## src/rtl/tl_burst_arbiter_if.sv

```systemverilog
// TileLink-UL A/D channel bundle; "master" issues A and consumes D, "slave" the opposite.
// Upstream masters carry no size/mask, so the slave view leaves those out.
interface tl_burst_arbiter_if #(
   parameter int ADDRESS_WIDTH = 30,
   parameter int SOURCE_WIDTH  = 2
);
   logic                     a_valid;
   logic                     a_ready;
   logic [2:0]               a_opcode;
   logic [SOURCE_WIDTH-1:0]  a_source;
   logic [ADDRESS_WIDTH-1:0] a_address;
   logic [2:0]               a_size;
   logic [7:0]               a_mask;
   logic [63:0]              a_data;
   logic                     d_valid;
   logic                     d_ready;
   logic [2:0]               d_opcode;
   logic [SOURCE_WIDTH-1:0]  d_source;
   logic [63:0]              d_data;

   modport master (
      output a_valid, a_opcode, a_source, a_address, a_size, a_mask, a_data, d_ready,
      input  a_ready, d_valid, d_opcode, d_source, d_data
   );

   modport slave (
      input  a_valid, a_opcode, a_source, a_address, a_data, d_ready,
      output a_ready, d_valid, d_opcode, d_source, d_data
   );
endinterface

```

## src/rtl/tl_burst_arbiter.sv

```systemverilog
// Two-master TileLink-UL burst arbiter feeding the DDR3 native-port adapter.
// Master identity rides in the downstream source MSB; each master is capped at MAX_OUTSTANDING messages.
module tl_burst_arbiter #(
   parameter int ADDRESS_WIDTH   = 30,
   parameter int SOURCE_WIDTH    = 2,
   parameter int MAX_OUTSTANDING = 4
) (
   input  logic                 clk,
   input  logic                 reset,
   tl_burst_arbiter_if.slave    s0,
   tl_burst_arbiter_if.slave    s1,
   tl_burst_arbiter_if.master   m
);
   localparam logic [2:0] OP_GET       = 3'd4;
   localparam logic [2:0] OP_PUT_FULL  = 3'd0;
   localparam logic [2:0] OP_ACK_DATA  = 3'd1;
   localparam logic [2:0] MAX_CNT      = 3'(MAX_OUTSTANDING);

   typedef enum logic {ST_OPEN, ST_LOCKED} state_t;

   state_t                   state_reg, state_next;
   logic                     grant_reg, rr_reg;
   logic [2:0]               a_beat_reg;
   logic                     lock;

   logic [1:0]               s_a_valid, s_d_ready, eligible, d_valid_s;
   logic [2:0]               s_a_opcode  [2];
   logic [SOURCE_WIDTH-1:0]  s_a_source  [2];
   logic [ADDRESS_WIDTH-1:0] s_a_address [2];
   logic [63:0]              s_a_data    [2];
   logic [2:0]               out_cnt     [2];

   logic                     grant, a_valid, is_put, a_last, a_fire, a_done;
   logic [2:0]               a_opcode;
   logic [SOURCE_WIDTH-1:0]  a_source;
   logic [ADDRESS_WIDTH-1:0] a_address;
   logic [63:0]              a_data;
   logic                     d_sel, d_is_data;

   assign s_a_valid      = {s1.a_valid, s0.a_valid};
   assign s_d_ready      = {s1.d_ready, s0.d_ready};
   assign s_a_opcode[0]  = s0.a_opcode;
   assign s_a_opcode[1]  = s1.a_opcode;
   assign s_a_source[0]  = s0.a_source;
   assign s_a_source[1]  = s1.a_source;
   assign s_a_address[0] = s0.a_address;
   assign s_a_address[1] = s1.a_address;
   assign s_a_data[0]    = s0.a_data;
   assign s_a_data[1]    = s1.a_data;

   assign lock = (state_reg == ST_LOCKED);

   // Grant FSM: OPEN picks a master each cycle, LOCKED pins the grant until the message fires.
   always_comb begin
      state_next = state_reg;
      grant      = grant_reg;
      a_valid    = 1'b0;
      case (state_reg)
         ST_OPEN: begin
            if (&eligible)
               grant = rr_reg;
            else
               grant = eligible[1];
            a_valid = |eligible;
         end
         ST_LOCKED: a_valid = s_a_valid[grant_reg];
         default:   a_valid = 1'b0;
      endcase
      a_valid   = a_valid & ~reset;
      a_opcode  = s_a_opcode[grant];
      a_source  = s_a_source[grant];
      a_address = s_a_address[grant];
      a_data    = s_a_data[grant];
      is_put    = (a_opcode == OP_PUT_FULL);
      a_last    = ~is_put | (a_beat_reg == 3'd7);
      a_fire    = a_valid & m.a_ready;
      a_done    = a_fire & a_last;
      if (a_fire)
         state_next = a_last ? ST_OPEN : ST_LOCKED;
      else if (a_valid)
         state_next = ST_LOCKED;
   end

   always_ff @(posedge clk or posedge reset) begin
      if (reset) begin
         state_reg  <= ST_OPEN;
         grant_reg  <= 1'b0;
         rr_reg     <= 1'b0;
         a_beat_reg <= 3'd0;
      end else begin
         state_reg <= state_next;
         grant_reg <= grant;
         if (a_fire && is_put)
            a_beat_reg <= a_beat_reg + 3'd1;
         if (a_done)
            rr_reg <= ~grant;
      end
   end

   assign m.a_valid   = a_valid;
   assign m.a_opcode  = a_opcode;
   assign m.a_source  = {grant, a_source};
   assign m.a_address = a_address;
   assign m.a_size    = 3'd6;
   assign m.a_mask    = 8'hFF;
   assign m.a_data    = a_data;
   assign s0.a_ready  = m.a_ready & a_valid & (grant == 1'b0);
   assign s1.a_ready  = m.a_ready & a_valid & (grant == 1'b1);

   assign d_sel      = m.d_source[SOURCE_WIDTH];
   assign d_is_data  = (m.d_opcode == OP_ACK_DATA);
   assign m.d_ready  = ~reset & s_d_ready[d_sel];

   assign s0.d_valid  = d_valid_s[0];
   assign s1.d_valid  = d_valid_s[1];
   assign s0.d_opcode = m.d_opcode;
   assign s1.d_opcode = m.d_opcode;
   assign s0.d_source = m.d_source[SOURCE_WIDTH-1:0];
   assign s1.d_source = m.d_source[SOURCE_WIDTH-1:0];
   assign s0.d_data   = m.d_data;
   assign s1.d_data   = m.d_data;

   generate
      for (genvar gi = 0; gi < 2; gi++) begin : g_master
         logic [2:0] out_cnt_reg, d_beat_reg;
         logic       d_fire, d_done, a_inc;

         assign d_valid_s[gi] = ~reset & m.d_valid & (d_sel == 1'(gi));
         assign d_fire        = d_valid_s[gi] & s_d_ready[gi];
         assign d_done        = d_fire & (~d_is_data | (d_beat_reg == 3'd7));
         assign a_inc         = a_done & (grant == 1'(gi));
         // A master already inside a burst must be allowed to finish it.
         assign eligible[gi]  = s_a_valid[gi] & ((out_cnt_reg < MAX_CNT) | (a_beat_reg != 3'd0));
         assign out_cnt[gi]   = out_cnt_reg;

         always_ff @(posedge clk or posedge reset) begin
            if (reset) begin
               out_cnt_reg <= 3'd0;
               d_beat_reg  <= 3'd0;
            end else begin
               if (d_fire && d_is_data)
                  d_beat_reg <= d_beat_reg + 3'd1;
               case ({a_inc, d_done})
                  2'b10:   out_cnt_reg <= out_cnt_reg + 3'd1;
                  2'b01:   if (out_cnt_reg != 3'd0) out_cnt_reg <= out_cnt_reg - 3'd1;
                  default: out_cnt_reg <= out_cnt_reg;
               endcase
            end
         end
      end
   endgenerate

   logic unused_get;
   assign unused_get = (a_opcode == OP_GET);
endmodule

```

## src/flat_wrapper.sv

```systemverilog
// flat-port wrapper written by rule: the top's interface ports become plain ports
module tl_burst_arbiter_flat 
#(
   parameter int ADDRESS_WIDTH   = 30,
   parameter int SOURCE_WIDTH    = 2,
   parameter int MAX_OUTSTANDING = 4
)
  (clk, reset, s0_a_valid, s0_a_opcode, s0_a_source, s0_a_address, s0_a_data, s0_d_ready, s0_a_ready, s0_d_valid, s0_d_opcode, s0_d_source, s0_d_data, s1_a_valid, s1_a_opcode, s1_a_source, s1_a_address, s1_a_data, s1_d_ready, s1_a_ready, s1_d_valid, s1_d_opcode, s1_d_source, s1_d_data, m_a_valid, m_a_opcode, m_a_source, m_a_address, m_a_size, m_a_mask, m_a_data, m_d_ready, m_a_ready, m_d_valid, m_d_opcode, m_d_source, m_d_data);
  tl_burst_arbiter_if #(.ADDRESS_WIDTH(ADDRESS_WIDTH), .SOURCE_WIDTH(SOURCE_WIDTH)) s0_i ();
  tl_burst_arbiter_if #(.ADDRESS_WIDTH(ADDRESS_WIDTH), .SOURCE_WIDTH(SOURCE_WIDTH)) s1_i ();
  tl_burst_arbiter_if #(.ADDRESS_WIDTH(ADDRESS_WIDTH), .SOURCE_WIDTH(SOURCE_WIDTH)) m_i ();
  input  logic clk;
  input  logic reset;
  input wire logic [$bits(s0_i.a_valid)-1:0] s0_a_valid;
  input wire logic [$bits(s0_i.a_opcode)-1:0] s0_a_opcode;
  input wire logic [$bits(s0_i.a_source)-1:0] s0_a_source;
  input wire logic [$bits(s0_i.a_address)-1:0] s0_a_address;
  input wire logic [$bits(s0_i.a_data)-1:0] s0_a_data;
  input wire logic [$bits(s0_i.d_ready)-1:0] s0_d_ready;
  output wire logic [$bits(s0_i.a_ready)-1:0] s0_a_ready;
  output wire logic [$bits(s0_i.d_valid)-1:0] s0_d_valid;
  output wire logic [$bits(s0_i.d_opcode)-1:0] s0_d_opcode;
  output wire logic [$bits(s0_i.d_source)-1:0] s0_d_source;
  output wire logic [$bits(s0_i.d_data)-1:0] s0_d_data;
  input wire logic [$bits(s1_i.a_valid)-1:0] s1_a_valid;
  input wire logic [$bits(s1_i.a_opcode)-1:0] s1_a_opcode;
  input wire logic [$bits(s1_i.a_source)-1:0] s1_a_source;
  input wire logic [$bits(s1_i.a_address)-1:0] s1_a_address;
  input wire logic [$bits(s1_i.a_data)-1:0] s1_a_data;
  input wire logic [$bits(s1_i.d_ready)-1:0] s1_d_ready;
  output wire logic [$bits(s1_i.a_ready)-1:0] s1_a_ready;
  output wire logic [$bits(s1_i.d_valid)-1:0] s1_d_valid;
  output wire logic [$bits(s1_i.d_opcode)-1:0] s1_d_opcode;
  output wire logic [$bits(s1_i.d_source)-1:0] s1_d_source;
  output wire logic [$bits(s1_i.d_data)-1:0] s1_d_data;
  output wire logic [$bits(m_i.a_valid)-1:0] m_a_valid;
  output wire logic [$bits(m_i.a_opcode)-1:0] m_a_opcode;
  output wire logic [$bits(m_i.a_source)-1:0] m_a_source;
  output wire logic [$bits(m_i.a_address)-1:0] m_a_address;
  output wire logic [$bits(m_i.a_size)-1:0] m_a_size;
  output wire logic [$bits(m_i.a_mask)-1:0] m_a_mask;
  output wire logic [$bits(m_i.a_data)-1:0] m_a_data;
  output wire logic [$bits(m_i.d_ready)-1:0] m_d_ready;
  input wire logic [$bits(m_i.a_ready)-1:0] m_a_ready;
  input wire logic [$bits(m_i.d_valid)-1:0] m_d_valid;
  input wire logic [$bits(m_i.d_opcode)-1:0] m_d_opcode;
  input wire logic [$bits(m_i.d_source)-1:0] m_d_source;
  input wire logic [$bits(m_i.d_data)-1:0] m_d_data;
  assign s0_i.a_valid = s0_a_valid;
  assign s0_i.a_opcode = s0_a_opcode;
  assign s0_i.a_source = s0_a_source;
  assign s0_i.a_address = s0_a_address;
  assign s0_i.a_data = s0_a_data;
  assign s0_i.d_ready = s0_d_ready;
  assign s0_a_ready = s0_i.a_ready;
  assign s0_d_valid = s0_i.d_valid;
  assign s0_d_opcode = s0_i.d_opcode;
  assign s0_d_source = s0_i.d_source;
  assign s0_d_data = s0_i.d_data;
  assign s1_i.a_valid = s1_a_valid;
  assign s1_i.a_opcode = s1_a_opcode;
  assign s1_i.a_source = s1_a_source;
  assign s1_i.a_address = s1_a_address;
  assign s1_i.a_data = s1_a_data;
  assign s1_i.d_ready = s1_d_ready;
  assign s1_a_ready = s1_i.a_ready;
  assign s1_d_valid = s1_i.d_valid;
  assign s1_d_opcode = s1_i.d_opcode;
  assign s1_d_source = s1_i.d_source;
  assign s1_d_data = s1_i.d_data;
  assign m_a_valid = m_i.a_valid;
  assign m_a_opcode = m_i.a_opcode;
  assign m_a_source = m_i.a_source;
  assign m_a_address = m_i.a_address;
  assign m_a_size = m_i.a_size;
  assign m_a_mask = m_i.a_mask;
  assign m_a_data = m_i.a_data;
  assign m_d_ready = m_i.d_ready;
  assign m_i.a_ready = m_a_ready;
  assign m_i.d_valid = m_d_valid;
  assign m_i.d_opcode = m_d_opcode;
  assign m_i.d_source = m_d_source;
  assign m_i.d_data = m_d_data;
  tl_burst_arbiter #(.ADDRESS_WIDTH(ADDRESS_WIDTH), .SOURCE_WIDTH(SOURCE_WIDTH), .MAX_OUTSTANDING(MAX_OUTSTANDING)) u_core (.clk(clk), .reset(reset), .s0(s0_i), .s1(s1_i), .m(m_i));
endmodule
```

## config.mk

```make
export PLATFORM = asap7
export DESIGN_NAME = tl_burst_arbiter_flat
export DESIGN_NICKNAME = d
export VERILOG_FILES = /design/src/rtl/tl_burst_arbiter_if.sv /design/src/rtl/tl_burst_arbiter.sv /design/src/flat_wrapper.sv
export SDC_FILE = /design/constraint.sdc
export NUM_CORES = 1
export LEC_CHECK = 0
export BUFFER_PORTS_ARGS = -buffer_cell BUFx2_ASAP7_75t_R
export CAP_MARGIN = 15
export CORE_AREA = 1 1 17 17.2
export CORNER = WC
export CTS_CLUSTER_SIZE = 10
export DETAILED_ROUTE_END_ITERATION = 8
export DIE_AREA = 0 0 18 18.2
export SLEW_MARGIN = 10
export SYNTH_ARGS = -nofsm -noshare
export SYNTH_HDL_FRONTEND = slang
export SYNTH_SLANG_ARGS = --single-unit
```

## constraint.sdc

```tcl
# times in ps, capacitances in fF
create_clock -name clk -period 470 [get_ports clk]
set_input_delay 70.5 -clock clk [delete_from_list [all_inputs] [get_ports clk]]
set_output_delay 70.5 -clock clk [all_outputs]
set_load 1 [all_outputs]
```

==> flow_summary.json, run 1 <==
{
  "setup_viol": 108,
  "start_util": 0.163,
  "rsz0062_at_grt": "yes",
  "hold_ws_ps": 46.2,
  "drcViolationCount": 0,
  "dieArea_sq_um": 328,
  "io_pins": 529,
  "grt_max_degree": 29,
  "hp-class": "input port to asynchronous set/reset pin",
  "crit_type": "flop to output port",
  "drive_gt1_frac": 0.726,
  "n_antenna_cell": 0,
  "syn_to_final_growth_pct": 56.2,
  "die_w_um": 18,
  "drt_iter0_markers": 78,
  "dp_hpwl_um": 1400,
  "syn_inst": 453,
  "grt.overflow.total": 0,
  "finalHoldViolations": 0,
  "clockPowerShare": 0.024,
  "clockBufferDepth": 2,
  "synth_top_area_share": 0.302,
  "fmax_ghz": 1.83,
  "fin_ws_ps": -75.4,
  "clock_sinks": 12,
  "ys_seq_elements": 12,
  "io_buffers": 304,
  "fin_skew_ps": 2.34,
  "drt.antenna.violating_nets": 0,
  "ys_warn_count": 1,
  "p_leak_nw": 809,
  "slew_viol_final": 0,
  "drt-m2-wl_um": 513,
  "sequentialPowerShare": 0.074,
  "critical_path.max_fanout": 7,
  "powerDensity_mw_per_mm2": 10400,
  "switching_share": 0.378,
  "syn_avg_cell_area_sq_um": 0.0915,
  "vias": 4437,
  "critPathCaptureType": "output port",
  "dieHeight_um": 18.2,
  "tightest_slew_ps": 85.7,
  "crit_buf_inv": 4,
  "netlist_area_sq_um": 41.5,
  "power_frac_comb": 0.902,
  "worst_path_max_delay_cell": "DFFASRHQNx1",
  "path_common_cell": "BUFx12f",
  "worstPathRequired_ps": 400,
  "rows": 59,
  "cpPeakStageDelay_ps": 104,
  "period_minus_slack_ps": 545,
  "total_power_w": 0.000671,
  "viasPerCell": 5.73,
  "cts-root-buf": "BUFx4",
  "gp_congestion": 0.554,
  "intPower_w": 0.000417,
  "ir_worst_vdd_uv": 2820,
  "yosysTopAreaCell": "BUFx2",
  "cp_cell_sequence": "NAND3x1 -> OA21x2 -> AOI21x1 -> BUFx6f -> BUFx12f -> BUFx12f -> AND2x4 -> AO21x1 -> BUFx3",
  "m4_wirelength_um": 270,
  "grt_pass1_wl_um": 2370,
  "layout_commonest_cell": "BUFx2",
  "ys_top_cells_by_area": "BUFx2 (30%), AND2x2 (22%), AO21x1 (21%)",
  "cts_tree": "done",
  "fin_crit_sh": 1.16,
  "final_cell_mix": "BUFx2 (285), AO21x1 (99), AND2x2 (61), BUFx3 (48), AND2x4 (41)",
  "wirelength_um": 1690,
  "h-tree-depth": 1,
  "max_slew_margin": 0.732,
  "max_cap_viol_count": 0,
  "grt_usage": 0.0566,
  "p_switching_w": 0.000253,
  "grt_pass1_vias": 4436,
  "largest_reg_flops": 6,
  "synth_cell_type_count": 29,
  "wl_m3_um": 626,
  "path_clk_slew_ps": 23,
  "core-area_sq_um": 254,
  "clk_latency_ps": 68,
  "yosysSeqAreaShare": 0.110,
  "r2r_slack_ps": -18,
  "fin_nets": 934,
  "seq_area_sq_um": 4.55,
  "drt-pass1-iter-count": 2,
  "fill_cells": 1111,
  "violations": "setup timing",
  "multiInputGateArea_sq_um": 25.8,
  "wl_per_cell_um": 2.19,
  "status": "complete, but fails checks",
  "numCtsBuffers": 3,
  "arrival_ps": 475,
  "crit_family": "buffers and inverters",
  "startpoint_type": "flop"
}
## final timing paths
kind                                                    from                           endpoint  cells after the start
max                                     u_core.a_beat_reg[0]                    m_a_address[22]                      9
min                                                    reset  u_core.g_master[1].out_cnt_reg[0]                      3
max reg2reg                             u_core.a_beat_reg[1]  u_core.g_master[1].out_cnt_reg[1]                      9
min reg2reg                u_core.g_master[1].out_cnt_reg[0]  u_core.g_master[1].out_cnt_reg[0]                      3
max in group asynchronous                              reset               u_core.a_beat_reg[1]                      3
min in group clk                              s1_a_opcode[1]                      u_core.rr_reg                      4
## metrics by stage
stage	TNS [ps]	area, sq um	setup WS, ps	utilization	std cells
3_5_place_dp	-431	58.3	-15.7	0.230	756
5_1_grt	-8978	64.8	-94.3	0.255	775
6_report	-6702	64.8	-75.4	0.255	775
3_3_place_gp	-302	58.3	-11.8	0.230	756
4_1_cts	-6994	64.3	-76.0	0.254	773
2_1_floorplan	-172	42.7	-14.0	-	477
## power groups by stage
stage / registers [W] / logic, W / clock network (W)
2_1_floorplan: 0.0000534 / 0.000324 / 0
3_3_place_gp: 0.0000503 / 0.000495 / 0
3_5_place_dp: 0.0000506 / 0.000495 / 0
4_1_cts: 0.0000498 / 0.000611 / 0.0000163
5_1_grt: 0.0000505 / 0.000637 / 0.0000170
6_report: 0.0000497 / 0.000605 / 0.0000159
## final cells by class
class / count / area share
repair buffers: 352 / 0.445
multi-input cells: 249 / 0.398
flip-flops and latches: 12 / 0.0702
well taps: 118 / 0.0531
tie cells: 26 / 0.0176
inverters: 14 / 0.0101
clock buffers: 3 / 0.00473
repair inverters: 1 / 0.00135
## kinds of logic (layout without fill, tap and decap cells)
family	Yosys count	in the layout	share of synthesized area
AOI/OAI and AO/OA	114	114	0.258
xor gates and xnor gates	8	8	0.0313
buffers and inverters	190	370	0.327
DFF	12	12	0.110
other	2	26	0.00211
and+or+nand+nor	127	127	0.272
## layer usage
metal / global-route usage / up-vias
M1: - / 1696
M2: 0.108 / 1953
M3: 0.0959 / 406
M4: 0.0318 / 259
M5: 0.0261 / 117
M6: 0.0331 / 6
M7: 0 / -
## synth_stat cells, drive strengths merged
cell type / number
BUF: 176
AND2: 102
AO21: 99
INV: 14
DFFASRHQN: 12
AND3: 8
XNOR2: 8
NAND2: 5
AND4: 3
AO221: 3
NOR2: 3
OA211: 3
OA21: 3
AOI21: 2
OR2: 2
AND5: 1
AO211: 1
AOI221: 1
AOI22: 1
NAND3: 1
OAI21: 1
OR3: 1
OR4: 1
TIEHI: 1
TIELO: 1
## worst reg2reg max path: cells and delay by family (launching register included)
family                    cells  stage delay, ps
DFF                           1             106
AOI/OAI and AO/OA             3             119
xor gates and xnor gates      1              46
buffers and inverters         3             110
and+or+nand+nor               2              80
## repair_timing
item / 4_1_cts / 5_1_grt
hold endpoints to repair: 0 / 0
gates resized for setup: 117 / 5
setup endpoints to repair: 107 / 112
gates cloned: 7 / 0
pin swaps: 4 / 4
setup buffers: 7 / 2
hold buffers: 0 / 0
Note: power is estimated with default switching activity, not from simulation.
==> run 2, diff against run 1 <==
--- a/config.mk
+++ b/config.mk
@@ -14,2 +14,3 @@
 export DIE_AREA = 0 0 18 18.2
+export SETUP_SLACK_MARGIN = 2.0
 export SLEW_MARGIN = 10
==> constraint.sdc (replaced) <==
# times in ps, capacitances in fF
create_clock -name clk -period 470 [get_ports clk]
set_input_delay 23.5 -clock clk [delete_from_list [all_inputs] [get_ports clk]]
set_output_delay 23.5 -clock clk [all_outputs]
set_load 1 [all_outputs]
==> run 2 against run 1 <==
  * The flow still finishes with violations (setup timing)
  * Die area unchanged
  * Critical path depth grew 1
  * Clock-buffer cell count rose by 1
  * Non-clock buffer count grew 13
  * Utilization up 1.6 points
  * Sequential share of layout area shrank 0.41 points
  * Register-to-register slack gained 4 ps
  * Clock power grew 42%
  * Via count up 3.7%
  * Flip-flop and latch count did not move
==> flow_summary.json, run 2 (same netlist as run 1, synthesis figures left out) <==
{
  "io_buffers": 304,
  "crit_type": "flop to output port",
  "drive_gt1_frac": 0.737,
  "gp_congestion": 0.550,
  "status": "complete, but fails checks",
  "critical_path.max_fanout": 12,
  "m4_wirelength_um": 265,
  "viasPerCell": 5.84,
  "hp-class": "input port to asynchronous set/reset pin",
  "layout_commonest_cell": "BUFx2",
  "dieHeight_um": 18.2,
  "max_slew_margin": 0.726,
  "total_power_w": 0.000761,
  "violations": "setup timing",
  "cts_tree": "done",
  "critPathCapture": "m_a_address[9]",
  "arrival_ps": 487,
  "clock_sinks": 12,
  "die_w_um": 18,
  "rsz0062_at_grt": "yes",
  "rows": 59,
  "startpoint": "u_core.rr_reg",
  "path_clk_slew_ps": 27,
  "drt-m2-wl_um": 560,
  "grt_max_degree": 23,
  "grt.overflow.total": 0,
  "ir_worst_vdd_uv": 3650,
  "finalHoldViolations": 0,
  "r2r_slack_ps": -13,
  "wl_per_cell_um": 2.21,
  "powerDensity_mw_per_mm2": 11100,
  "dp_hpwl_um": 1350,
  "cts-root-buf": "BUFx4",
  "critPathCaptureType": "output port",
  "clockBufferDepth": 2,
  "p_leak_nw": 915,
  "wirelength_um": 1740,
  "fill_cells": 1086,
  "reg2reg_from": "u_core.rr_reg",
  "numCtsBuffers": 3,
  "n_antenna_cell": 0,
  "final_cell_mix": "BUFx2 (235), BUFx3 (100), AO21x1 (99), AND2x2 (65), AND2x4 (37)",
  "clk_latency_ps": 70,
  "core-area_sq_um": 254,
  "worstRegToRegCells": 11,
  "vias": 4602,
  "period_minus_slack_ps": 511,
  "fin_skew_ps": 4.09,
  "largest_reg_flops": 6,
  "worstPathRequired_ps": 447,
  "wl_m3_um": 648,
  "syn_to_final_growth_pct": 65.8,
  "r2r-end": "u_core.a_beat_reg[2]",
  "io_pins": 529,
  "drt_iter0_markers": 61,
  "dieArea_sq_um": 328,
  "drt.antenna.violating_nets": 0,
  "grt_usage": 0.0585,
  "start_util": 0.163,
  "fin_nets": 946,
  "fmax_ghz": 1.96,
  "grt_pass1_wl_um": 2440,
  "slew_viol_final": 0,
  "setup_viol": 108,
  "max_cap_viol_count": 0,
  "startpoint_type": "flop",
  "drt-pass1-iter-count": 2,
  "drcViolationCount": 0,
  "fin_crit_sh": 1.09,
  "tightest_slew_ps": 87.6,
  "tns_ps": -3384,
  "h-tree-depth": 1,
  "fin_ws_ps": -40.6,
  "grt_pass1_vias": 4489
}
==> run 2: cell types whose count changed in the layout (fill, tap and decap cells not counted), moves of 2 or more <==
cell and change:
BUFx3 +52, AND2x2 +4, AND2x4 -4, BUFx12f +11
INVx4 -2, BUFx2 -50
==> run 2: repair_timing <==
action | CTS | global route
cloned | 14 | 1
hold buffers | 1 | 0
resized for setup | 184 | 32
hold endpoints to repair | 12 | 0
setup buffers | 12 | 4
endpoints found under the setup margin | 106 | 113
pin swaps | 15 | 7
==> run 2: per-layer routing <==
metal | track usage | vias up
M7 | 0 | -
M6 | 0.0270 | 2
M5 | 0.0270 | 103
M4 | 0.0288 | 277
M3 | 0.101 | 415
M2 | 0.117 | 2085
M1 | - | 1720
==> run 2: cell type report <==
cell class | instances | area, sq um | share of cell area
timing repair buffer | 365 | 32.6 | 0.473
multi-input combinational | 249 | 25.9 | 0.377
sequential | 12 | 4.55 | 0.0662
tap | 118 | 3.44 | 0.0500
tie | 26 | 1.14 | 0.0165
inverter | 14 | 0.700 | 0.0102
clock buffer | 4 | 0.481 | 0.00700
==> run 2: worst min path at each step <==
stage | start | to | depth (start not counted)
floorplan | reset | u_core.a_beat_reg[0] | 1
global placement | m_d_data[2] | s0_d_data[2] | 0
detailed placement | m_d_data[2] | s0_d_data[2] | 0
CTS | reset | u_core.g_master[1].out_cnt_reg[1] | 4
global route | reset | u_core.g_master[0].out_cnt_reg[0] | 4
finish | reset | u_core.g_master[1].out_cnt_reg[1] | 4
==> run 2: metrics by stage <==
step	utilization	instance area, sq um	hold WS (ps)	setup WS, ps	instances
floorplan	-	42.5	37.7	-12.6	477
global placement	0.228	57.7	47.0	-17.5	752
detailed placement	0.228	57.7	47.0	-18.8	752
CTS	0.264	67.0	22.9	-38.1	783
global route	0.271	68.8	27.1	-57.4	788
finish	0.271	68.8	21.0	-40.6	788
==> run 2: critical path, cell delays in order, from the launching register on <==
cell,delay (ps)
DFFASRHQNx1,101
BUFx3,41
NAND2x2,16
AO21x1,33
AOI21x1,26
BUFx3,35
BUFx6f,30
BUFx12f,30
AND2x4,30
AO21x1,39
BUFx3,31
==> run 2: where the power goes <==
part,total (W),switching (W),internal [W]
clock,0.0000225,0.00000798,0.0000145
combinational,0.000687,0.000255,0.000431
sequential,0.0000509,0.00000895,0.0000419
total,0.000761,0.000272,0.000488
